This design was run with modified .lib files in place of the original ASAP7 PDK's. Gate delays, capacitances and power were changed (see the excerpt below), so these are not the results of the original ASAP7. The PDK's .lef, .gds and wire RC files are unchanged.

`src/rtl/placement_readback_if.sv`:
```
// Record stream from placement_readback to the dump/checker logic.
// Handshake: a record transfers on any cycle where rec_valid && rec_ready; while rec_valid is
// high and rec_ready is low the producer holds every payload field stable.
interface placement_readback_if;
    logic        rec_valid;
    logic        rec_ready;
    logic [31:0] rec_node;
    logic [31:0] rec_x;
    logic [31:0] rec_y;
    logic        rec_err;

    modport master (output rec_valid, rec_node, rec_x, rec_y, rec_err, input rec_ready);
    modport slave  (input rec_valid, rec_node, rec_x, rec_y, rec_err, output rec_ready);
endinterface

```
`src/rtl/placement_readback.sv`:
```
// Raster scan of the placement grid RAM, cross-checking each placed node against pos_X/pos_Y
// and streaming one record per node. Optional checksum enabled by READBACK_CKSUM_EN.
module placement_readback #(
    parameter int N       = 15,
    parameter int N_NODES = 15
) (
    input  logic                      clk,
    input  logic                      reset,
    input  logic                      start,
    output logic                      reGrid,
    output logic [31:0]               addrGrid,
    input  logic [31:0]               doutGrid,
    output logic                      rePX,
    output logic                      rePY,
    output logic [31:0]               addrPX,
    output logic [31:0]               addrPY,
    input  logic [31:0]               doutPX,
    input  logic [31:0]               doutPY,
    placement_readback_if.master      rec,
    output logic                      busy,
    output logic                      done,
    output logic [31:0]               placed_count,
    output logic [31:0]               err_count,
    output logic [31:0]               checksum,
    output logic [3:0]                dbg_state_o
);
    localparam logic [31:0]        EMPTY     = 32'hFFFF_FFFF;
    localparam logic [31:0]        LAST_C    = 32'(N * N - 1);
    localparam logic [31:0]        LAST_Y    = 32'(N - 1);
    localparam logic signed [31:0] N_NODES_S = 32'(N_NODES);

    typedef enum logic [3:0] {
        S_IDLE   = 4'd0,
        S_G_RD   = 4'd1,
        S_G_WAIT = 4'd2,
        S_G_CHK  = 4'd3,
        S_P_RD   = 4'd4,
        S_P_WAIT = 4'd5,
        S_P_CHK  = 4'd6,
        S_EMIT   = 4'd7,
        S_NEXT   = 4'd8,
        S_DONE   = 4'd9
    } state_e;

    state_e      state_q, state_d;
    logic [31:0] c_q, c_d, cx_q, cx_d, cy_q, cy_d;
    logic [31:0] v_q, v_d;
    logic        err_q, err_d;
    logic [31:0] placed_q, placed_d, errcnt_q, errcnt_d;
    logic        valid;
`ifdef READBACK_CKSUM_EN
    logic [31:0] cksum_q, cksum_d;
`endif

    always_comb begin
        state_d  = state_q;
        c_d      = c_q;
        cx_d     = cx_q;
        cy_d     = cy_q;
        v_d      = v_q;
        err_d    = err_q;
        placed_d = placed_q;
        errcnt_d = errcnt_q;
`ifdef READBACK_CKSUM_EN
        cksum_d  = cksum_q;
`endif
        reGrid   = 1'b0;
        rePX     = 1'b0;
        valid    = 1'b0;
        done     = 1'b0;
        busy     = (state_q != S_IDLE) && (state_q != S_DONE);
        unique case (state_q)
            S_IDLE: begin
                if (start) begin
                    c_d      = '0;
                    cx_d     = '0;
                    cy_d     = '0;
                    placed_d = '0;
                    errcnt_d = '0;
`ifdef READBACK_CKSUM_EN
                    cksum_d  = '0;
`endif
                    state_d  = S_G_RD;
                end
            end
            S_G_RD: begin
                reGrid  = 1'b1;
                state_d = S_G_WAIT;
            end
            S_G_WAIT: state_d = S_G_CHK;
            S_G_CHK: begin
                v_d = doutGrid;
                // EMPTY is itself negative, so it must be tested before the range check.
                if (doutGrid == EMPTY) begin
                    state_d = S_NEXT;
                end else if ($signed(doutGrid) < 0 || $signed(doutGrid) >= N_NODES_S) begin
                    err_d   = 1'b1;
                    state_d = S_EMIT;
                end else begin
                    err_d   = 1'b0;
                    state_d = S_P_RD;
                end
            end
            S_P_RD: begin
                rePX    = 1'b1;
                state_d = S_P_WAIT;
            end
            S_P_WAIT: state_d = S_P_CHK;
            S_P_CHK: begin
                err_d   = (doutPX != cx_q) || (doutPY != cy_q);
                state_d = S_EMIT;
            end
            S_EMIT: begin
                valid = 1'b1;
                if (rec.rec_ready) begin
                    placed_d = placed_q + 32'd1;
                    errcnt_d = errcnt_q + {31'd0, err_q};
`ifdef READBACK_CKSUM_EN
                    cksum_d  = {cksum_q[30:0], cksum_q[31]} ^ v_q ^ (cx_q << 8) ^ (cy_q << 16);
`endif
                    state_d  = S_NEXT;
                end
            end
            S_NEXT: begin
                if (c_q == LAST_C) begin
                    state_d = S_DONE;
                end else begin
                    c_d = c_q + 32'd1;
                    if (cy_q == LAST_Y) begin
                        cy_d = '0;
                        cx_d = cx_q + 32'd1;
                    end else begin
                        cy_d = cy_q + 32'd1;
                    end
                    state_d = S_G_RD;
                end
            end
            S_DONE: begin
                done    = 1'b1;
                state_d = S_IDLE;
            end
            default: state_d = S_IDLE;
        endcase
    end

    always_ff @(posedge clk) begin
        if (reset) begin
            state_q  <= S_IDLE;
            c_q      <= '0;
            cx_q     <= '0;
            cy_q     <= '0;
            v_q      <= '0;
            err_q    <= 1'b0;
            placed_q <= '0;
            errcnt_q <= '0;
        end else begin
            state_q  <= state_d;
            c_q      <= c_d;
            cx_q     <= cx_d;
            cy_q     <= cy_d;
            v_q      <= v_d;
            err_q    <= err_d;
            placed_q <= placed_d;
            errcnt_q <= errcnt_d;
        end
    end

`ifdef READBACK_CKSUM_EN
    always_ff @(posedge clk) begin
        if (reset) cksum_q <= '0;
        else       cksum_q <= cksum_d;
    end
    assign checksum = cksum_q;
`else
    assign checksum = '0;
`endif

    assign rePY         = rePX;
    assign addrGrid     = c_q;
    assign addrPX       = v_q;
    assign addrPY       = v_q;
    assign rec.rec_valid = valid;
    assign rec.rec_node  = v_q;
    assign rec.rec_x     = cx_q;
    assign rec.rec_y     = cy_q;
    assign rec.rec_err   = err_q;
    assign placed_count = placed_q;
    assign err_count    = errcnt_q;
    assign dbg_state_o  = state_q;
endmodule
```
`src/flat_wrapper.sv`:
```
// flat-port wrapper written by rule: the top's interface ports become plain ports
module placement_readback_flat 
#(
    parameter int N       = 15,
    parameter int N_NODES = 15
)
  (clk, reset, start, reGrid, addrGrid, doutGrid, rePX, rePY, addrPX, addrPY, doutPX, doutPY, busy, done, placed_count, err_count, checksum, dbg_state_o, rec_rec_valid, rec_rec_node, rec_rec_x, rec_rec_y, rec_rec_err, rec_rec_ready);
  placement_readback_if rec_i ();
  input  logic clk;
  input  logic reset;
  input  logic start;
  output logic reGrid;
  output logic [31:0] addrGrid;
  input  logic [31:0] doutGrid;
  output logic rePX;
  output logic rePY;
  output logic [31:0] addrPX;
  output logic [31:0] addrPY;
  input  logic [31:0] doutPX;
  input  logic [31:0] doutPY;
  output logic busy;
  output logic done;
  output logic [31:0] placed_count;
  output logic [31:0] err_count;
  output logic [31:0] checksum;
  output logic [3:0] dbg_state_o;
  output wire logic [$bits(rec_i.rec_valid)-1:0] rec_rec_valid;
  output wire logic [$bits(rec_i.rec_node)-1:0] rec_rec_node;
  output wire logic [$bits(rec_i.rec_x)-1:0] rec_rec_x;
  output wire logic [$bits(rec_i.rec_y)-1:0] rec_rec_y;
  output wire logic [$bits(rec_i.rec_err)-1:0] rec_rec_err;
  input wire logic [$bits(rec_i.rec_ready)-1:0] rec_rec_ready;
  assign rec_rec_valid = rec_i.rec_valid;
  assign rec_rec_node = rec_i.rec_node;
  assign rec_rec_x = rec_i.rec_x;
  assign rec_rec_y = rec_i.rec_y;
  assign rec_rec_err = rec_i.rec_err;
  assign rec_i.rec_ready = rec_rec_ready;
  placement_readback #(.N(N), .N_NODES(N_NODES)) u_core (.clk(clk), .reset(reset), .start(start), .reGrid(reGrid), .addrGrid(addrGrid), .doutGrid(doutGrid), .rePX(rePX), .rePY(rePY), .addrPX(addrPX), .addrPY(addrPY), .doutPX(doutPX), .doutPY(doutPY), .rec(rec_i), .busy(busy), .done(done), .placed_count(placed_count), .err_count(err_count), .checksum(checksum), .dbg_state_o(dbg_state_o));
endmodule
```
`config.mk`:
```
export PLATFORM = asap7
export DESIGN_NAME = placement_readback_flat
export DESIGN_NICKNAME = d
export VERILOG_FILES = /design/src/rtl/placement_readback_if.sv /design/src/rtl/placement_readback.sv /design/src/flat_wrapper.sv
export SDC_FILE = /design/constraint.sdc
export NUM_CORES = 1
export LEC_CHECK = 0
export ABC_AREA = 1
export BUFFER_PORTS_ARGS = -buffer_cell BUFx2_ASAP7_75t_R
export CAP_MARGIN = 20
export CORE_AREA = 1 1 17.8 26.4
export CORNER = TC
export CTS_CLUSTER_DIAMETER = 8
export DETAILED_ROUTE_END_ITERATION = 8
export DIE_AREA = 0 0 18.8 27.4
export HOLD_SLACK_MARGIN = 8.0
export PLACE_DENSITY = 0.86
export SLEW_MARGIN = 0
export SYNTH_ARGS = -nofsm -noshare
export SYNTH_HDL_FRONTEND = slang
export SYNTH_SLANG_ARGS = --single-unit
export TC_NLDM_LIB_FILES = /design/modified/asap7sc7p5t_AO_RVT_TT_nldm_211120.lib /design/modified/asap7sc7p5t_INVBUF_RVT_TT_nldm_220122.lib /design/modified/asap7sc7p5t_OA_RVT_TT_nldm_211120.lib /design/modified/asap7sc7p5t_SIMPLE_RVT_TT_nldm_211120.lib /design/modified/asap7sc7p5t_SEQ_RVT_TT_nldm_220123.lib
export TNS_END_PERCENT = 20
```
`constraint.sdc`:
```
# times in ps, capacitances in fF
create_clock -name clk -period 407 [get_ports clk]
set_clock_uncertainty 15 [all_clocks]
set_input_delay 122.1 -clock clk [delete_from_list [all_inputs] [get_ports clk]]
set_output_delay 122.1 -clock clk [all_outputs]
set_load 1 [all_outputs]
```
`asap7_excerpts/config.mk`:
```
# Excerpt of asap7/config.mk
# The design's config.mk overrides what is set with ?=.
export DONT_USE_CELLS          = *x1p*_ASAP7* *xp*_ASAP7*
export DONT_USE_CELLS          += SDF* ICG*
export MIN_ROUTING_LAYER       ?= M2
export MIN_CLK_ROUTING_LAYER   ?= M4
export MAX_ROUTING_LAYER       ?= M7
```
`asap7_excerpts/tech.lef`:
```
# Excerpt of asap7/lef/asap7_tech_1x_201209.lef
LAYER M2
  TYPE ROUTING ;
  DIRECTION HORIZONTAL ;
  WIDTH 0.018 ;
  PITCH 0.045 0.036 ;
END M2
LAYER M3
  TYPE ROUTING ;
  DIRECTION VERTICAL ;
  PITCH 0.036 ;
  WIDTH 0.018 ;
END M3
LAYER M4
  TYPE ROUTING ;
  DIRECTION HORIZONTAL ;
  PITCH 0.048 ;
  WIDTH 0.024 ;
END M4
LAYER M5
  TYPE ROUTING ;
  DIRECTION VERTICAL ;
  PITCH 0.048 ;
  WIDTH 0.024 ;
END M5
LAYER M6
  TYPE ROUTING ;
  DIRECTION HORIZONTAL ;
  PITCH 0.064 ;
  WIDTH 0.032 ;
END M6
LAYER M7
  TYPE ROUTING ;
  DIRECTION VERTICAL ;
  PITCH 0.064 ;
  WIDTH 0.032 ;
  TYPE ROUTING ;
  DIRECTION VERTICAL ;
END M7
# Excerpt of asap7/lef/asap7sc7p5t_28_R_1x_220121a.lef
SITE asap7sc7p5t
  CLASS CORE ;
  SIZE 0.054 BY 0.270 ;
END asap7sc7p5t
```
`asap7_excerpts/setRC.tcl`:
```
# Excerpt of asap7/setRC.tcl
# kohm/um and fF/um, for estimates until the routed wires are extracted.
set_layer_rc -layer M2 -resistance 4.62311E-02 -capacitance 1.84542E-01
set_layer_rc -layer M3 -resistance 3.63251E-02 -capacitance 1.53955E-01
set_layer_rc -layer M4 -resistance 2.03083E-02 -capacitance 1.89434E-01
set_layer_rc -layer M5 -resistance 1.93005E-02 -capacitance 1.71593E-01
set_layer_rc -layer M6 -resistance 1.18619E-02 -capacitance 1.76146E-01
set_layer_rc -layer M7 -resistance 1.25311E-02 -capacitance 1.47030E-01
set_wire_rc -signal -resistance 3.23151E-02 -capacitance 1.73323E-01
set_wire_rc -clock -resistance 5.13971E-02 -capacitance 1.44549E-01
```
`asap7_excerpts/modified/cells.lib`:
```
/* modified .lib: these are not the original PDK's values */
/* An excerpt, not the whole library; the values are the modified ones that the flow read. It holds,
   for a selection of cell families, the type with the most instances after synthesis of the first
   run. Some cells of the worst setup path after layout of the first run are included. Delay tables
   are given for some arcs of that path, cut to the rows and columns near its slews and loads. The
   other tables are samples, cut to their first index points. Units and nominal conditions, the same
   in each file, are given once. Other cells, attributes and tables are omitted. */
/* /design/modified/asap7sc7p5t_AO_RVT_TT_nldm_211120.lib (modified) */
library (asap7sc7p5t_AO_RVT_TT_nldm_211120) {
  delay_model : table_lookup;
  capacitive_load_unit (1,ff);
  leakage_power_unit : "1pW";
  time_unit : "1ps";
  voltage_unit : "1V";
  nom_voltage : 0.7;
  lu_table_template (delay_template_7x7_x1) {
    variable_1 : input_net_transition;
    variable_2 : total_output_net_capacitance;
  }
  cell (AOI21x1_ASAP7_75t_R) {
    area : 0.11664;
    leakage_power () {
      value : 59.6707;
    }
    pin (Y) {
      direction : output;
      function : "(!A1 * !B) + (!A2 * !B)";
      timing () {
        related_pin : "A2";
        timing_sense : negative_unate;
        timing_type : combinational;
        cell_rise (delay_template_7x7_x1) {
          index_1 ("5, 10, 20");
          index_2 ("0.36, 0.72");
          values ( \
            "11.2848, 13.1244", \
            "13.0624, 14.8796", \
            "15.9604, 18.0689" \
          );
        }
      }
    }
    pin (A1) {
      direction : input;
      capacitance : 0.845515;
    }
    pin (A2) {
      direction : input;
      capacitance : 0.7321;
    }
    pin (B) {
      direction : input;
      capacitance : 0.862121;
    }
  }
}
/* /design/modified/asap7sc7p5t_INVBUF_RVT_TT_nldm_220122.lib (modified) */
library (asap7sc7p5t_INVBUF_RVT_TT_nldm_211120) {
  lu_table_template (delay_template_7x7_x1) {
    variable_1 : input_net_transition;
    variable_2 : total_output_net_capacitance;
  }
  cell (BUFx2_ASAP7_75t_R) {
    area : 0.0729;
    leakage_power () {
      value : 61.3917;
    }
    pin (Y) {
      direction : output;
      function : "A";
      timing () {
        related_pin : "A";
        timing_sense : positive_unate;
        timing_type : combinational;
        cell_rise (delay_template_7x7_x1) {
          index_1 ("10, 20");
          index_2 ("1.44, 2.88, 5.76");
          values ( \
            "19.317, 22.6678, 28.9485", \
            "22.6519, 26.0253, 32.1658" \
          );
        }
      }
    }
    pin (A) {
      direction : input;
      capacitance : 0.480851;
    }
  }
  cell (INVx1_ASAP7_75t_R) {
    area : 0.04374;
    leakage_power () {
      value : 30.1837;
    }
    pin (Y) {
      direction : output;
      function : "!A";
      timing () {
        related_pin : "A";
        timing_sense : negative_unate;
        timing_type : combinational;
        cell_rise (delay_template_7x7_x1) {
          index_1 ("5, 10, 20");
          index_2 ("0.72, 1.44");
          values ( \
            "7.94322, 11.3174", \
            "10.0043, 13.3583", \
            "13.3322, 17.5589" \
          );
        }
      }
    }
    pin (A) {
      direction : input;
      capacitance : 0.440149;
    }
  }
}
/* /design/modified/asap7sc7p5t_OA_RVT_TT_nldm_211120.lib (modified) */
library (asap7sc7p5t_OA_RVT_TT_nldm_211120) {
  lu_table_template (delay_template_7x7_x1) {
    variable_1 : input_net_transition;
    variable_2 : total_output_net_capacitance;
  }
  cell (OA21x2_ASAP7_75t_R) {
    area : 0.10206;
    leakage_power () {
      value : 87.1328;
    }
    pin (Y) {
      direction : output;
      function : "(A1 * B) + (A2 * B)";
      timing () {
        related_pin : "A1";
        timing_sense : positive_unate;
        timing_type : combinational;
        cell_rise (delay_template_7x7_x1) {
          index_1 ("5, 10");
          index_2 ("1.44, 2.88");
          values ( \
            "33.2351, 39.0461", \
            "35.6315, 41.4385" \
          );
        }
      }
    }
    pin (A1) {
      direction : input;
      capacitance : 0.360545;
    }
    pin (A2) {
      direction : input;
      capacitance : 0.380179;
    }
    pin (B) {
      direction : input;
      capacitance : 0.372225;
    }
  }
}
/* /design/modified/asap7sc7p5t_SIMPLE_RVT_TT_nldm_211120.lib (modified) */
library (asap7sc7p5t_SIMPLE_RVT_TT_nldm_211120) {
  lu_table_template (delay_template_7x7_x1) {
    variable_1 : input_net_transition;
    variable_2 : total_output_net_capacitance;
  }
  power_lut_template (power_template_7x7_x1) {
    variable_1 : input_transition_time;
    variable_2 : total_output_net_capacitance;
  }
  cell (AND3x1_ASAP7_75t_R) {
    area : 0.08748;
    leakage_power () {
      value : 65.494;
    }
    pin (Y) {
      direction : output;
      function : "(A * B * C)";
      timing () {
        related_pin : "A";
        timing_sense : positive_unate;
        timing_type : combinational;
        cell_rise (delay_template_7x7_x1) {
          index_1 ("5, 10, 20");
          index_2 ("0.72, 1.44, 2.88");
          values ( \
            "21.6842, 25.4287, 31.8327", \
            "22.967, 26.7584, 33.0888", \
            "25.8044, 29.4869, 35.8796" \
          );
        }
      }
    }
    pin (A) {
      direction : input;
      capacitance : 0.406931;
    }
    pin (B) {
      direction : input;
      capacitance : 0.38158;
    }
    pin (C) {
      direction : input;
      capacitance : 0.38108;
    }
  }
  cell (NAND2x1_ASAP7_75t_R) {
    area : 0.08748;
    leakage_power () {
      value : 63.8648;
    }
    pin (Y) {
      direction : output;
      function : "(!A) + (!B)";
      internal_power () {
        related_pin : "B";
        rise_power (power_template_7x7_x1) {
          index_1 ("5, 10, 20");
          index_2 ("0.72, 1.44, 2.88");
          values ( \
            "0.143482, 0.14919, 0.153813", \
            "0.137838, 0.142309, 0.147482", \
            "0.132254, 0.135656, 0.14081" \
          );
        }
      }
    }
    pin (A) {
      direction : input;
      capacitance : 0.70303;
    }
    pin (B) {
      direction : input;
      capacitance : 0.703135;
    }
  }
  cell (NAND2x2_ASAP7_75t_R) {
    area : 0.1458;
    pin (Y) {
      direction : output;
      function : "(!A) + (!B)";
      timing () {
        related_pin : "A";
        timing_sense : negative_unate;
        timing_type : combinational;
        cell_rise (delay_template_7x7_x1) {
          index_1 ("20, 40, 80, 160");
          index_2 ("2.88, 5.76");
          values ( \
            "22.6149, 29.6884", \
            "30.5929, 38.8242", \
            "41.9644, 53.054", \
            "57.9945, 73.0769" \
          );
        }
      }
    }
    pin (A) {
      direction : input;
      capacitance : 1.36466;
    }
    pin (B) {
      direction : input;
      capacitance : 1.44806;
    }
  }
  cell (NOR2x1_ASAP7_75t_R) {
    area : 0.08748;
    leakage_power () {
      value : 58.2646;
    }
    pin (Y) {
      direction : output;
      function : "(!A * !B)";
      internal_power () {
        related_pin : "B";
        rise_power (power_template_7x7_x1) {
          index_1 ("5, 10, 20");
          index_2 ("0.72, 1.44, 2.88");
          values ( \
            "0.212115, 0.216272, 0.21926", \
            "0.205391, 0.211787, 0.213561", \
            "0.200773, 0.204182, 0.207968" \
          );
        }
      }
    }
    pin (A) {
      direction : input;
      capacitance : 0.730993;
    }
    pin (B) {
      direction : input;
      capacitance : 0.742541;
    }
  }
  cell (NOR2x2_ASAP7_75t_R) {
    area : 0.1458;
    pin (Y) {
      direction : output;
      function : "(!A * !B)";
      timing () {
        related_pin : "B";
        timing_sense : negative_unate;
        timing_type : combinational;
        cell_fall (delay_template_7x7_x1) {
          index_1 ("20, 40, 80");
          index_2 ("1.44, 2.88, 5.76");
          values ( \
            "13.2203, 16.7384, 22.4186", \
            "17.2683, 22.1105, 29.5039", \
            "22.7989, 29.2816, 39.5179" \
          );
        }
      }
    }
    pin (A) {
      direction : input;
      capacitance : 1.40948;
    }
    pin (B) {
      direction : input;
      capacitance : 1.49711;
    }
  }
  cell (OR3x1_ASAP7_75t_R) {
    area : 0.08748;
    leakage_power () {
      value : 54.3326;
    }
    pin (Y) {
      direction : output;
      function : "(A) + (B) + (C)";
      timing () {
        related_pin : "A";
        timing_sense : positive_unate;
        timing_type : combinational;
        cell_rise (delay_template_7x7_x1) {
          index_1 ("5, 10, 20");
          index_2 ("0.72, 1.44, 2.88");
          values ( \
            "16.0987, 19.8016, 26.8386", \
            "18.1263, 21.8222, 28.8704", \
            "21.605, 25.3099, 32.3658" \
          );
        }
      }
    }
    pin (A) {
      direction : input;
      capacitance : 0.520528;
    }
    pin (B) {
      direction : input;
      capacitance : 0.486695;
    }
    pin (C) {
      direction : input;
      capacitance : 0.486946;
    }
  }
  cell (TIELOx1_ASAP7_75t_R) {
    area : 0.04374;
    leakage_power () {
      value : 0.943686;
    }
    pin (L) {
      direction : output;
      function : "0";
    }
  }
  cell (XOR2x2_ASAP7_75t_R) {
    area : 0.16038;
    leakage_power () {
      value : 122.04;
    }
    pin (Y) {
      direction : output;
      function : "(A * !B) + (!A * B)";
      timing () {
        related_pin : "A";
        timing_sense : positive_unate;
        timing_type : combinational;
        when : "!B";
        cell_rise (delay_template_7x7_x1) {
          index_1 ("5, 10, 20");
          index_2 ("1.44, 2.88");
          values ( \
            "31.8043, 37.1982", \
            "33.4698, 38.86", \
            "36.558, 41.9231" \
          );
        }
      }
    }
    pin (A) {
      direction : input;
      capacitance : 0.79192;
    }
    pin (B) {
      direction : input;
      capacitance : 0.835947;
    }
  }
}
/* /design/modified/asap7sc7p5t_SEQ_RVT_TT_nldm_220123.lib (modified) */
library (asap7sc7p5t_SEQ_RVT_TT_nldm_220123) {
  lu_table_template (delay_template_7x7) {
    variable_1 : input_net_transition;
    variable_2 : total_output_net_capacitance;
  }
  power_lut_template (passive_power_template_7x1) {
    variable_1 : input_transition_time;
  }
  cell (DFFHQNx1_ASAP7_75t_R) {
    area : 0.2916;
    leakage_power () {
      value : 98.7869;
    }
    pin (QN) {
      direction : output;
      function : "IQN";
      timing () {
        related_pin : "CLK";
        timing_sense : non_unate;
        timing_type : rising_edge;
        cell_fall (delay_template_7x7) {
          index_1 ("10, 20");
          index_2 ("2.88, 5.76");
          values ( \
            "78.2812, 94.3116", \
            "82.501, 98.5355" \
          );
        }
      }
    }
    pin (CLK) {
      direction : input;
      capacitance : 0.394031;
      internal_power () {
        when : "(!D * !QN)";
        fall_power (passive_power_template_7x1) {
          index_1 ("5, 10, 20");
          values ( \
            "0.309872, 0.308019, 0.304833" \
          );
        }
      }
    }
    pin (D) {
      direction : input;
      capacitance : 0.463822;
    }
    ff (IQN,IQNN) {
      clocked_on : "CLK";
      next_state : "!D";
    }
  }
}
```
Results with the modified .lib:
Yosys cells after proc, flatten, opt, wreduce, memory -nomap -nowiden

Index checks and enable logic that the tools add are counted.

Bits in registers: 197
Input port bits: 100
Output and inout bits: 299
Word-level logic and storage cells: 74

$add $sub $neg: 5
Order comparisons: 2
Equality and inequality tests: 20
Mux-type cells: 26
Reductions and logical operators: 13

Operators by type and width:

| kind                                                                                  | number |
|---|---|
| 32-bit case mux with 2 select lines                                                   | 5 |
| 32-bit two-way mux                                                                    | 8 |
| 32-bit by 1-bit adder with 32-bit output (second input constant)                      | 4 |
| 32-bit inequality test                                                                | 2 |
| 4-bit case mux with 9 select lines                                                    | 1 |
| 32-bit by 1-bit adder with 32-bit output                                              | 1 |
| 32-bit == test (second input constant)                                                | 1 |
| 32-bit by 4-bit == test with 1-bit output (second input constant)                     | 1 |
| 32-bit by 8-bit == test with 1-bit output (second input constant)                     | 1 |
| 32-bit by 5-bit greater-or-equal comparator with 1-bit output (second input constant) | 1 |
| 32-bit by 1-bit less-than comparator with 1-bit output (second input constant)        | 1 |
| 4-bit by 3-bit == test with 1-bit output (second input constant)                      | 4 |
| 4-bit two-way mux                                                                     | 4 |
| 4-bit by 2-bit == test with 1-bit output (second input constant)                      | 2 |
| 4-bit == test (second input constant)                                                 | 2 |
| 2-bit inequality test (second input constant)                                         | 4 |
| 1-bit two-way mux                                                                     | 6 |
| 3-bit AND reduction                                                                   | 2 |
| 2-bit nonzero test                                                                    | 3 |
| 4-bit by 1-bit == test with 1-bit output (second input constant)                      | 1 |
| 4-bit logical NOT                                                                     | 1 |
| 4-bit inequality test (second input constant)                                         | 1 |
| 2-bit AND reduction                                                                   | 2 |
| 4-bit AND reduction                                                                   | 1 |
| other kinds (6)                                                                       | 7 |

Logic depth before layout (Yosys ltp)

Gate-level depths: netlist of the first run.

Word-level depth: 5
Depth in mapped cells: 11
Gate-level depth less buffers: 10

Least setup slack after synthesis of the first run

No wires, ideal clock.

Path type: reg2reg
From: register u_core.state_q[1], in the netlist u_core.dbg_state_o[1]
To: register u_core.cx_q[10], in the netlist u_core.rec.rec_x[10]
Setup time: 26.7 ps
Arrival time: 329.0 ps
Setup slack: 36.3 ps
Cell stages (with the launch flop): 10
Buffers on the path: 1
Path through: DFFHQNx1 NAND2x2 NOR3x2 NAND3x1 INVx1 AOI21x1 AND2x2 BUFx2 NAND2x1 AOI21x1

Longest elaborated chain between the ends: 3

Ends and longest elaborated chain:

| item                                                                                      | line                      | RTL |
|---|---|---|
| start, declared                                                                           | placement_readback.sv:45  | `state_e state_q, state_d;` |
| start signal, assigned                                                                    | placement_readback.sv:157 | `state_q <= state_d;` |
| 4-bit == test or 4-bit logical NOT (tied branches)                                        | placement_readback.sv:72  | `unique case (state_q)` |
| 2-bit by 1-bit inequality test with 1-bit output (no source line) (tied with other cells) | --                        |  |
| 4-bit AND reduction (no source line)                                                      | --                        |  |
| end signal, assigned                                                                      | placement_readback.sv:150 | `cx_q <= '0;` |
| end signal, assigned                                                                      | placement_readback.sv:159 | `cx_q <= cx_d;` |
| end, declared                                                                             | placement_readback.sv:46  | `logic [31:0] c_q, c_d, cx_q, cx_d, cy_q, cy_d;` |

Parallel ways exist; a longest one is shown, timed or not.
A chain may end at the register's enable or synchronous reset.

Worst setup path after layout of the first run

From: register u_core.state_q[0], in the netlist u_core.dbg_state_o[0]
To: output busy

Longest elaborated chain between the ends: 2

Ends and longest elaborated chain:

| item                                                        | line                     | RTL |
|---|---|---|
| 4-bit inequality test or 4-bit nonzero test (tied branches) | placement_readback.sv:71 | `busy = (state_q != S_IDLE) && (state_q != S_DONE);` |
| 1-bit logical AND *                                         | placement_readback.sv:71 |  |
| end, declared                                               | flat_wrapper.sv:21       | `output logic busy;` |

Mark *: on every way between the ends. The rest lies on a longest branch, timed or not.

Cells and area after synthesis of the first run, for the excerpt's cell types

Cells by type:

| cell             | number | area of all instances (um^2) |
|---|---|---|
| NAND2x1          | 335    | 29.306 |
| NOR2x1           | 309    | 27.031 |
| INVx1            | 258    | 11.285 |
| BUFx2            | 214    | 15.601 |
| DFFHQNx1         | 197    | 57.445 |
| AOI21x1          | 143    | 16.680 |
| AND3x1           | 120    | 10.498 |
| OA21x2           | 74     | 7.552 |
| XOR2x2           | 63     | 10.104 |
| OR3x1            | 7      | 0.612 |
| NAND2x2          | 4      | 0.583 |
| TIELOx1          | 1      | 0.044 |
| other types (19) | 352    | 42.428 |
| all cells        | 2077   | 229.168 |

Worst setup path after layout of the first run, arc by arc

With extracted wires. A load is pins plus wire; the timer also models wire resistance, so a delay can differ from the table's value at that load.

Path type: reg2out
Clock arrival at the launching flip-flop: 77.9 ps

Arcs:

| cell     | timing arc | transitions  | wire delay to the input (ps) | slew at the input (ps) | load capacitance (fF) | cell delay (ps) |
|---|---|---|---|---|---|---|
| DFFHQNx1 | CLK -> QN  | rise -> fall | 0.0                          | 14.5                   | 2.97                  | 80.6 |
| NAND2x2  | A -> Y     | fall -> rise | 0.1                          | 46.2                   | 5.08                  | 38.9 |
| NOR2x2   | B -> Y     | rise -> fall | 0.3                          | 44.0                   | 1.91                  | 19.4 |
| AOI21x1  | A2 -> Y    | fall -> rise | 0.1                          | 19.8                   | 0.65                  | 17.6 |
| BUFx2    | A -> Y     | rise -> rise | 0.1                          | 18.9                   | 2.28                  | 24.1 |

Arrival time: 259.7 ps
Data required time: 269.9 ps
Setup slack: 10.2 ps

Results with the modified .lib:
==> impl_metrics.py, run 1 <==
metrics = {
    "worst_setup_path": {
        "crit_fanout": 4,
        "critPathLaunch": "u_core.dbg_state_o[0]",
        "cp.required_ps": 270,
        "cp-start-kind": "flip-flop",
        "reg2reg_from": "u_core.rec.rec_x[0]",
        "crit_path_end_kind": "primary output",
        "timing_worst_setup_path_type": "flip-flop to primary output",
        "r2r_slack_ps": 10,
        "worstRegToRegCells": 10,
        "crit_arrival_ps": 260,
        "r2r-end": "u_core.rec.rec_x[23]",
    },
    "drt": {
        "wl_m3_um": 3010,
        "wl_m2_um": 1680,
        "ant_nets": 0,
        "drc": 0,
        "drtIter0Drc": 270,
        "finalWirelength_um": 5780,
        "viasPerCell": 7.00,
        "first_pass_iters": 4,
        "num_vias": 17800,
        "wl_m4_um": 830,
        "detail_route.wl_per_cell_um": 2.27,
    },
    "cells_and_area": {
        "area_growth_syn_to_layout_pct": 14.8,
        "drive_gt1_frac": 0.310,
        "layout_commonest_cell": "BUFx2",
        "final_cell_mix": "BUFx2, NAND2x1, NOR2x1, INVx1, DFFHQNx1",
        "final_nets": 2442,
        "final_cell_area_um2": 263,
        "fillers": 2060,
        "post-route-util": 0.626,
        "insertedDiodeCount": 0,
    },
    "yosys": {
        "synth_area_um2": 229,
        "synth.distinct_cells": 31,
        "synthesis.instances": 2077,
        "ys_seq_area_frac": 0.251,
        "ys_top_cells_by_area": "DFFHQNx1, NAND2x1, NOR2x1",
        "yosysWarnings": 1,
        "avgSynthCellArea_um2": 0.110,
        "synth_top_area_frac": 0.251,
        "post-synth-top-area-cell": "DFFHQNx1",
        "ys_ff_latch": 197,
    },
    "worst_hold_path": {
        "holdPathEnd": "u_core.addrPX[30]",
        "holdCritPathClass": "input port to flip-flop",
        "min_from": "doutGrid[30]",
        "min_path_cells": 2,
    },
    "global_routing": {
        "grt_pass1_wl_um": 8730,
        "gr-total-overflow": 0,
        "grt_max_degree": 72,
        "grtUsageTotal": 0.134,
        "grt_pass1_vias": 17100,
    },
    "clock_network": {
        "cts_tree": "built",
        "cts-root-buf": "BUFx8",
        "cts_sinks": 197,
        "cts-hold-fix-buffers": 0,
        "clock_path_buffers": 2,
        "htreeDepth": 4,
        "cts.clk_slew.worst_paths_ps": 21,
        "clock_latency_ps": 81,
        "numCtsBuffers": 17,
    },
    "timing": {
        "slew_headroom": 0.172,
        "slew_violations": 0,
        "hold_violations": 0,
        "worst_slew_pin_slew_ps": 265,
        "max_freq_ghz": 2.52,
        "rsz0062_at_grt": "true",
        "fin_crit_ps": 397,
        "period_share": 0.975,
        "finalSetupViolations": 0,
    },
    "die": {
        "coreArea_um2": 420,
        "die-area_um2": 515,
        "pin_count": 399,
        "fp.dieH_um": 27.4,
        "die_w_um": 18.8,
        "rows": 93,
        "initial_core_util": 0.545,
    },
    "run": {
        "maxCapViolCount": 0,
    },
    "pwr": {
        "p_per_area_nw_per_um2": 4650,
        "peakVddDrop_uv": 3140,
        "leakage_nw": 128,
    },
    "placement": {
        "dp_hpwl_um": 4760,
        "gp_congestion": 0.588,
        "place_area_um2": 252,
        "io_buffers": 366,
    },
    "status": {
        "outcome": "finished, final reports clean",
    },
}
==> stage by stage <==
stage / setup WS (ps) / setup TNS, ps / cells / hold WS [ps] / power, mW
after global placement: 19.6 / 0 / 2500 / 59.7 / 0.769
after detailed placement: 13.9 / 0 / 2500 / 61.5 / 0.775
after floorplan: 36.3 / 0 / 2108 / 59.8 / 0.681
final: 10.2 / 0 / 2541 / 56.7 / 1.22
after global routing: -2.26 / -2.26 / 2541 / 52.7 / 1.27
after CTS: -0.942 / -0.942 / 2534 / 56.8 / 1.21
==> cell usage after synthesis <==
library cell    n
BUFx3          10
OR4x1           1
DFFHQNx1      197
INVx3           1
NAND2x2         4
AND4x1         23
XOR2x2         63
INVx1         258
AND5x1          1
OA211x2         1
AOI21x1       143
OR3x1           7
TIELOx1         1
OR2x2           5
AND2x4          1
NOR2x1        309
AO31x2          1
XNOR2x2         2
NAND3x1        51
INVx2          10
BUFx2         214
NOR3x1         60
AOI22x1        23
AND3x1        120
OAI21x1        26
AND2x2         89
AO21x1         37
NOR3x2          1
NAND2x1       335
AOI211x1        9
OA21x2         74
==> how the worst max path moves through the flow <==
| stage | end | slack, ps | depth (start not counted) |
|---|---|---|---|
| floorplan | u_core.rec.rec_x[10] | 36 | 9 |
| global placement | u_core.addrGrid[8] | 20 | 9 |
| detailed placement | u_core.addrGrid[8] | 14 | 9 |
| CTS | busy | -0.9 | 4 |
| global route | busy | -2 | 4 |
| finish | busy | 10 | 4 |
==> layout make-up <==
| class | instances | area [um^2] | share of cell area |
|---|---|---|---|
| Tap cell | 186 | 5.42 | 0.0206 |
| Timing Repair Buffer | 439 | 33.7 | 0.128 |
| Clock buffer | 17 | 5.31 | 0.0202 |
| Clock inverter | 15 | 4.45 | 0.0169 |
| Tie cell | 32 | 1.40 | 0.00532 |
| Multi-Input combinational cell | 1386 | 143 | 0.545 |
| Sequential cell | 197 | 57.5 | 0.218 |
| Inverter | 269 | 12.0 | 0.0457 |
==> flip-flops by register name, indices dropped and copies added, names as in the netlist <==
name                 cells
u_core.addrGrid         32
u_core.addrPX           32
u_core.dbg_state_o       4
u_core.err_count        32
u_core.placed_count     32
u_core.rec.rec_err       1
u_core.rec.rec_x        32
u_core.rec.rec_y        32
==> power breakdown <==
group | switching [mW] | internal (mW)
clock network | 0.248 | 0.194
registers | 0.0103 | 0.339
logic | 0.291 | 0.140
total | 0.549 | 0.673
==> cell families after synthesis <==
group                     Yosys count  synth area share
DFF                               197             0.251
xor gates and xnor gates           65            0.0455
buffers and inverters             493             0.124
other                               1          0.000191
AOI/OAI and AO/OA                 314             0.156
and+or+nand+nor                  1007             0.424
==> worst max-delay path, cell delays in order, from the launching register on <==
cell	delay, ps
DFFHQNx1	81
NAND2x2	39
NOR2x2	19
AOI21x1	18
BUFx2	24
==> layer usage <==
metal,track usage,vias up,part of all wire
M1,-,6883,-
M3,0.296,1325,0.52
M4,0.0553,201,0.14
M7,0,-,0
M6,0,0,0.00052
M2,0.252,9370,0.29
M5,0.0442,2,0.044
==> timing repair <==
item                       in CTS  in global routing
resized for setup               3                  3
setup buffers                   2                  7
setup endpoints to repair       5                 30
pin swaps                       1                  3
(Power assumes the default switching activity.)
==> run 2: changes to the inputs <==
ABC_AREA = 0   (was 1)
CORE_AREA = 1 1 16.2 23.9   (was 1 1 17.8 26.4)
DIE_AREA = 0 0 17.2 24.9   (was 0 0 18.8 27.4)
Results with the modified .lib:
==> impl_metrics.py, run 2 <==
metrics = {
    "clock_network": {
        "cts-root-buf": "BUFx8",
        "cts_tree": "built",
        "htreeDepth": 4,
        "clock_latency_ps": 82,
        "clock_path_buffers": 2,
        "cts_sinks": 197,
        "numCtsBuffers": 17,
        "cts.clk_slew.worst_paths_ps": 13,
    },
    "worst_setup_path": {
        "reg2reg_from": "u_core.rec.rec_y[17]",
        "crit_arrival_ps": 285,
        "cp.required_ps": 270,
        "cp-start-kind": "flip-flop",
        "timing_worst_setup_path_type": "flip-flop to primary output",
        "crit_fanout": 4,
        "crit_path_end_kind": "primary output",
        "critPathLaunch": "u_core.dbg_state_o[3]",
        "worstRegToRegCells": 6,
    },
    "yosys": {
        "ys_ff_latch": 197,
        "synth.distinct_cells": 35,
        "ys_top_cells_by_area": "DFFHQNx1, BUFx2, XNOR2x2",
        "yosysWarnings": 1,
        "synth_ff_type": "DFFHQNx1",
        "synthArstFlopShare": 0,
        "ys_seq_area_frac": 0.315,
        "synth.most_common_cell": "BUFx2",
        "post-synth-top-area-cell": "DFFHQNx1",
        "synth_top_area_frac": 0.315,
        "synth_commonest_cells": "BUFx2, INVx1, DFFHQNx1",
        "synthesis.instances": 1579,
        "avgSynthCellArea_um2": 0.116,
        "synth_area_um2": 182,
    },
    "die": {
        "initial_core_util": 0.530,
        "die-area_um2": 428,
        "die_w_um": 17.2,
        "coreArea_um2": 344,
        "pin_count": 399,
        "rows": 84,
        "fp.dieH_um": 24.9,
    },
    "placement": {
        "pre_cts_ws_ps": -58.7,
        "gp_congestion": 0.632,
        "place_area_um2": 208,
        "io_buffers": 366,
        "dp_hpwl_um": 3850,
    },
    "drt": {
        "num_vias": 14800,
        "wl_m3_um": 2440,
        "finalWirelength_um": 4780,
        "wl_m2_um": 1550,
        "drc": 0,
        "ant_nets": 0,
        "detail_route.wl_per_cell_um": 2.33,
        "first_pass_iters": 6,
        "wl_m4_um": 612,
        "drtIter0Drc": 278,
        "viasPerCell": 7.23,
    },
    "worst_hold_path": {
        "min_path_cells": 2,
        "holdCritPathClass": "input port to flip-flop",
        "min_from": "reset",
    },
    "status": {
        "violations": "negative setup slack",
        "outcome": "finished with violations",
    },
    "run": {
        "maxCapViolCount": 0,
    },
    "global_routing": {
        "gr-total-overflow": 0,
        "grt_pass1_vias": 14100,
        "grt_max_degree": 59,
        "grtUsageTotal": 0.131,
        "grt_pass1_wl_um": 7210,
    },
    "cells_and_area": {
        "drive_gt1_frac": 0.479,
        "layout_commonest_cell": "BUFx2",
        "area_growth_syn_to_layout_pct": 19.6,
        "insertedDiodeCount": 0,
        "final_cell_mix": "BUFx2, INVx1, DFFHQNx1, BUFx3, OR3x1",
        "final_cell_area_um2": 218,
        "final_nets": 1969,
        "fillers": 1669,
    },
    "timing": {
        "holdWs_ps": 55.3,
        "period_share": 1.04,
        "slew_violations": 0,
        "max_freq_ghz": 2.37,
        "setup_ws_ps": -15.4,
        "fin_crit_ps": 422,
        "fin_tns_setup_ps": -65.2,
        "hold_violations": 0,
        "rsz0062_at_grt": "true",
        "slew_headroom": 0.680,
        "worst_slew_pin_slew_ps": 102,
        "finalSetupViolations": 11,
    },
    "pwr": {
        "leakage_nw": 117,
        "peakVddDrop_uv": 3530,
        "p_per_area_nw_per_um2": 5420,
    },
}
==> run 2: cell families (layout without fill, tap and decap cells) <==
family,Yosys count,after routing,synth area share
and+or+nand+nor,561,562,0.294
buffers and inverters,528,799,0.177
AOI/OAI and AO/OA,200,200,0.133
DFF,197,197,0.315
xor gates and xnor gates,92,92,0.0810
other,1,32,0.000240
==> run 2: critical path: stages, from the launching register on <==
cell and delay (ps):
DFFHQNx1 85, INVx2 17, BUFx6f 21, OR4x1 49, INVx2 16, BUFx6f 19
==> run 2: metal layers <==
layer | GRT usage | vias to the layer above | share of wire
M1 | - | 5667 | -
M2 | 0.257 | 7752 | 0.32
M3 | 0.285 | 1192 | 0.51
M4 | 0.0595 | 212 | 0.13
M5 | 0.0325 | 2 | 0.036
M6 | 0.000880 | 2 | 0.00042
M7 | 0.00118 | - | 0.00084
==> run 2: power by group <==
part	switching [mW]	internal, mW	leakage (nW)	total [mW]
clock network	0.221	0.190	4.98	0.411
logic	0.263	0.158	93.3	0.422
registers	0.0111	0.340	18.6	0.351
total	0.495	0.688	117	1.18
==> run 2: stage by stage <==
| stage | utilization | total power, mW | instances |
|---|---|---|---|
| after global placement | 0.603 | 0.759 | 1998 |
| final | 0.634 | 1.18 | 2050 |
| after CTS | 0.631 | 1.17 | 2042 |
| after floorplan | - | 0.660 | 1610 |
| after global routing | 0.634 | 1.22 | 2050 |
| after detailed placement | 0.603 | 0.762 | 1998 |
==> run 2: worst paths after layout <==
path | to | slack, ps
max | rec_rec_valid | -15
min | u_core.addrGrid[1] | 55
max reg2reg | u_core.rec.rec_err | -15
min reg2reg | u_core.addrGrid[17] | 68
==> run 2: cell type report <==
type | count | area (um^2) | share of cell area
Clock inverter | 13 | 2.41 | 0.0110
Sequential cell | 197 | 57.5 | 0.263
Clock buffer | 19 | 5.66 | 0.0259
Tap cell | 168 | 4.90 | 0.0225
Inverter | 223 | 9.86 | 0.0452
Tie cell | 32 | 1.40 | 0.00642
Multi-Input combinational cell | 854 | 93.0 | 0.426
Timing Repair Buffer | 544 | 43.5 | 0.199
==> run 2: what timing repair did <==
action | CTS | global route
gates cloned | 1 | 0
pin swaps | 16 | 23
setup endpoints to repair | 24 | 60
gates resized for setup | 14 | 15
setup buffers | 11 | 8
hold buffers | 0 | 0
==> run 3: changes to the inputs <==
--- a/constraint.sdc
+++ b/constraint.sdc
@@ -5,2 +5,2 @@
 set_output_delay 122.1 -clock clk [all_outputs]
-set_load 1 [all_outputs]
+set_load 10 [all_outputs]
Results with the modified .lib:
==> impl_metrics.py, run 3 (synthesis results as in run 2) <==
metrics = {
    "status": {
        "outcome": "finished with violations",
        "violations": "negative setup slack",
    },
    "worst_setup_path": {
        "crit_arrival_ps": 292,
        "crit_fanout": 6,
        "cp-start-kind": "flip-flop",
        "crit_path_end_kind": "primary output",
        "timing_worst_setup_path_type": "flip-flop to primary output",
        "cp.required_ps": 270,
    },
    "drt": {
        "num_vias": 15100,
        "ant_nets": 0,
        "drtIter0Drc": 251,
        "first_pass_iters": 4,
        "viasPerCell": 7.26,
        "detail_route.wl_per_cell_um": 2.35,
        "finalWirelength_um": 4880,
        "drc": 0,
    },
    "timing": {
        "slew_headroom": 0.688,
        "worst_slew_pin_slew_ps": 99.8,
        "period_share": 1.05,
        "hold_violations": 0,
        "slew_violations": 0,
        "finalSetupViolations": 28,
        "max_freq_ghz": 2.33,
        "rsz0062_at_grt": "true",
        "setup_ws_ps": -22.3,
        "fin_crit_ps": 429,
    },
    "die": {
        "die-area_um2": 428,
        "die_w_um": 17.2,
        "pin_count": 399,
        "coreArea_um2": 344,
        "fp.dieH_um": 24.9,
        "initial_core_util": 0.530,
        "rows": 84,
    },
    "global_routing": {
        "grt_max_degree": 59,
        "gr-total-overflow": 0,
        "grtUsageTotal": 0.133,
        "grt_pass1_vias": 14400,
        "grt_pass1_wl_um": 7300,
    },
    "worst_hold_path": {
        "holdCritPathClass": "input port to flip-flop",
    },
    "cells_and_area": {
        "final_cell_area_um2": 221,
        "drive_gt1_frac": 0.491,
        "final_cell_mix": "BUFx2, INVx1, DFFHQNx1, BUFx3, OR3x1",
        "layout_commonest_cell": "BUFx2",
        "insertedDiodeCount": 0,
        "post-route-util": 0.642,
        "area_growth_syn_to_layout_pct": 21.2,
        "final_nets": 1994,
    },
    "clock_network": {
        "numCtsBuffers": 17,
        "htreeDepth": 4,
        "cts_sinks": 197,
        "cts-root-buf": "BUFx8",
        "clock_path_buffers": 2,
        "cts_tree": "built",
        "cts.clk_slew.worst_paths_ps": 13,
        "clock_latency_ps": 82,
    },
    "run": {
        "maxCapViolCount": 0,
    },
    "placement": {
        "io_buffers": 366,
        "place_area_um2": 209,
        "dp_hpwl_um": 3900,
        "gp_congestion": 0.639,
    },
    "pwr": {
        "p_per_area_nw_per_um2": 6730,
        "peakVddDrop_uv": 3690,
        "total_power_mw": 1.49,
        "leakage_nw": 120,
    },
}
[run 3: cell count changes in the layout (fill, tap and decap cells not counted), sizes merged]
cell / change
INV: +3
BUF: +25
CKINVDC: -4
[run 3: cell type report]
cell class | instances | area [um^2]
fillers | 1672 | 123
multi-input cells | 854 | 93.9
flip-flops and latches | 197 | 57.4
repair buffers | 569 | 46.5
inverters | 223 | 9.94
clock buffers | 19 | 5.66
well taps | 168 | 4.90
tie cells | 32 | 1.40
clock inverters | 12 | 1.34
[run 3: path summary, 6_finish.rpt]
path | from | to | slack, ps | cells after the start
min reg2reg | u_core.addrGrid[17] | u_core.addrGrid[17] | 70 | 2
max | u_core.dbg_state_o[1] | rec_rec_valid | -22 | 5
max reg2reg | u_core.rec.rec_x[1] | u_core.rec.rec_x[27] | -22 | 6
min | reset | u_core.addrGrid[1] | 51 | 2
[run 3: per-layer routing]
layer / global-route usage / wire length [um]
M3: 0.290 / 2510
M5: 0.0398 / 192
M4: 0.0676 / 706
M7: 0.000658 / 2
M2: 0.247 / 1470
M6: 0.000147 / 0
[run 3: critical path: stages (launching register included)]
cell and delay [ps]:
DFFHQNx1 69, BUFx3 27, BUFx3 23, OR4x1 48, INVx2 16, BUFx6f 24
[run 3: timing repair]
item                                    4_1_cts  5_1_grt
setup buffers                                14       14
hold buffers                                  0        0
endpoints found under the setup margin       34       76
gates cloned                                  1        2
gates resized for setup                      25       31
pin swaps                                    15       39
[run 3: where the power goes]
group | switching [mW] | internal [mW]
sequential | 0.0108 | 0.340
combinational | 0.551 | 0.187
clock | 0.213 | 0.186
total | 0.774 | 0.712
[run 3: stage by stage]
stage | hold WS, ps | worst slack [ps] | instances | setup TNS, ps
2_1_floorplan | 54.9 | -43.2 | 1610 | -661
3_3_place_gp | 65.9 | -49.9 | 2013 | -531
3_5_place_dp | 67.1 | -52.6 | 2013 | -667
4_1_cts | 50.0 | -21.4 | 2058 | -106
5_1_grt | 50.2 | -30.1 | 2074 | -537
6_report | 51.3 | -22.3 | 2074 | -195
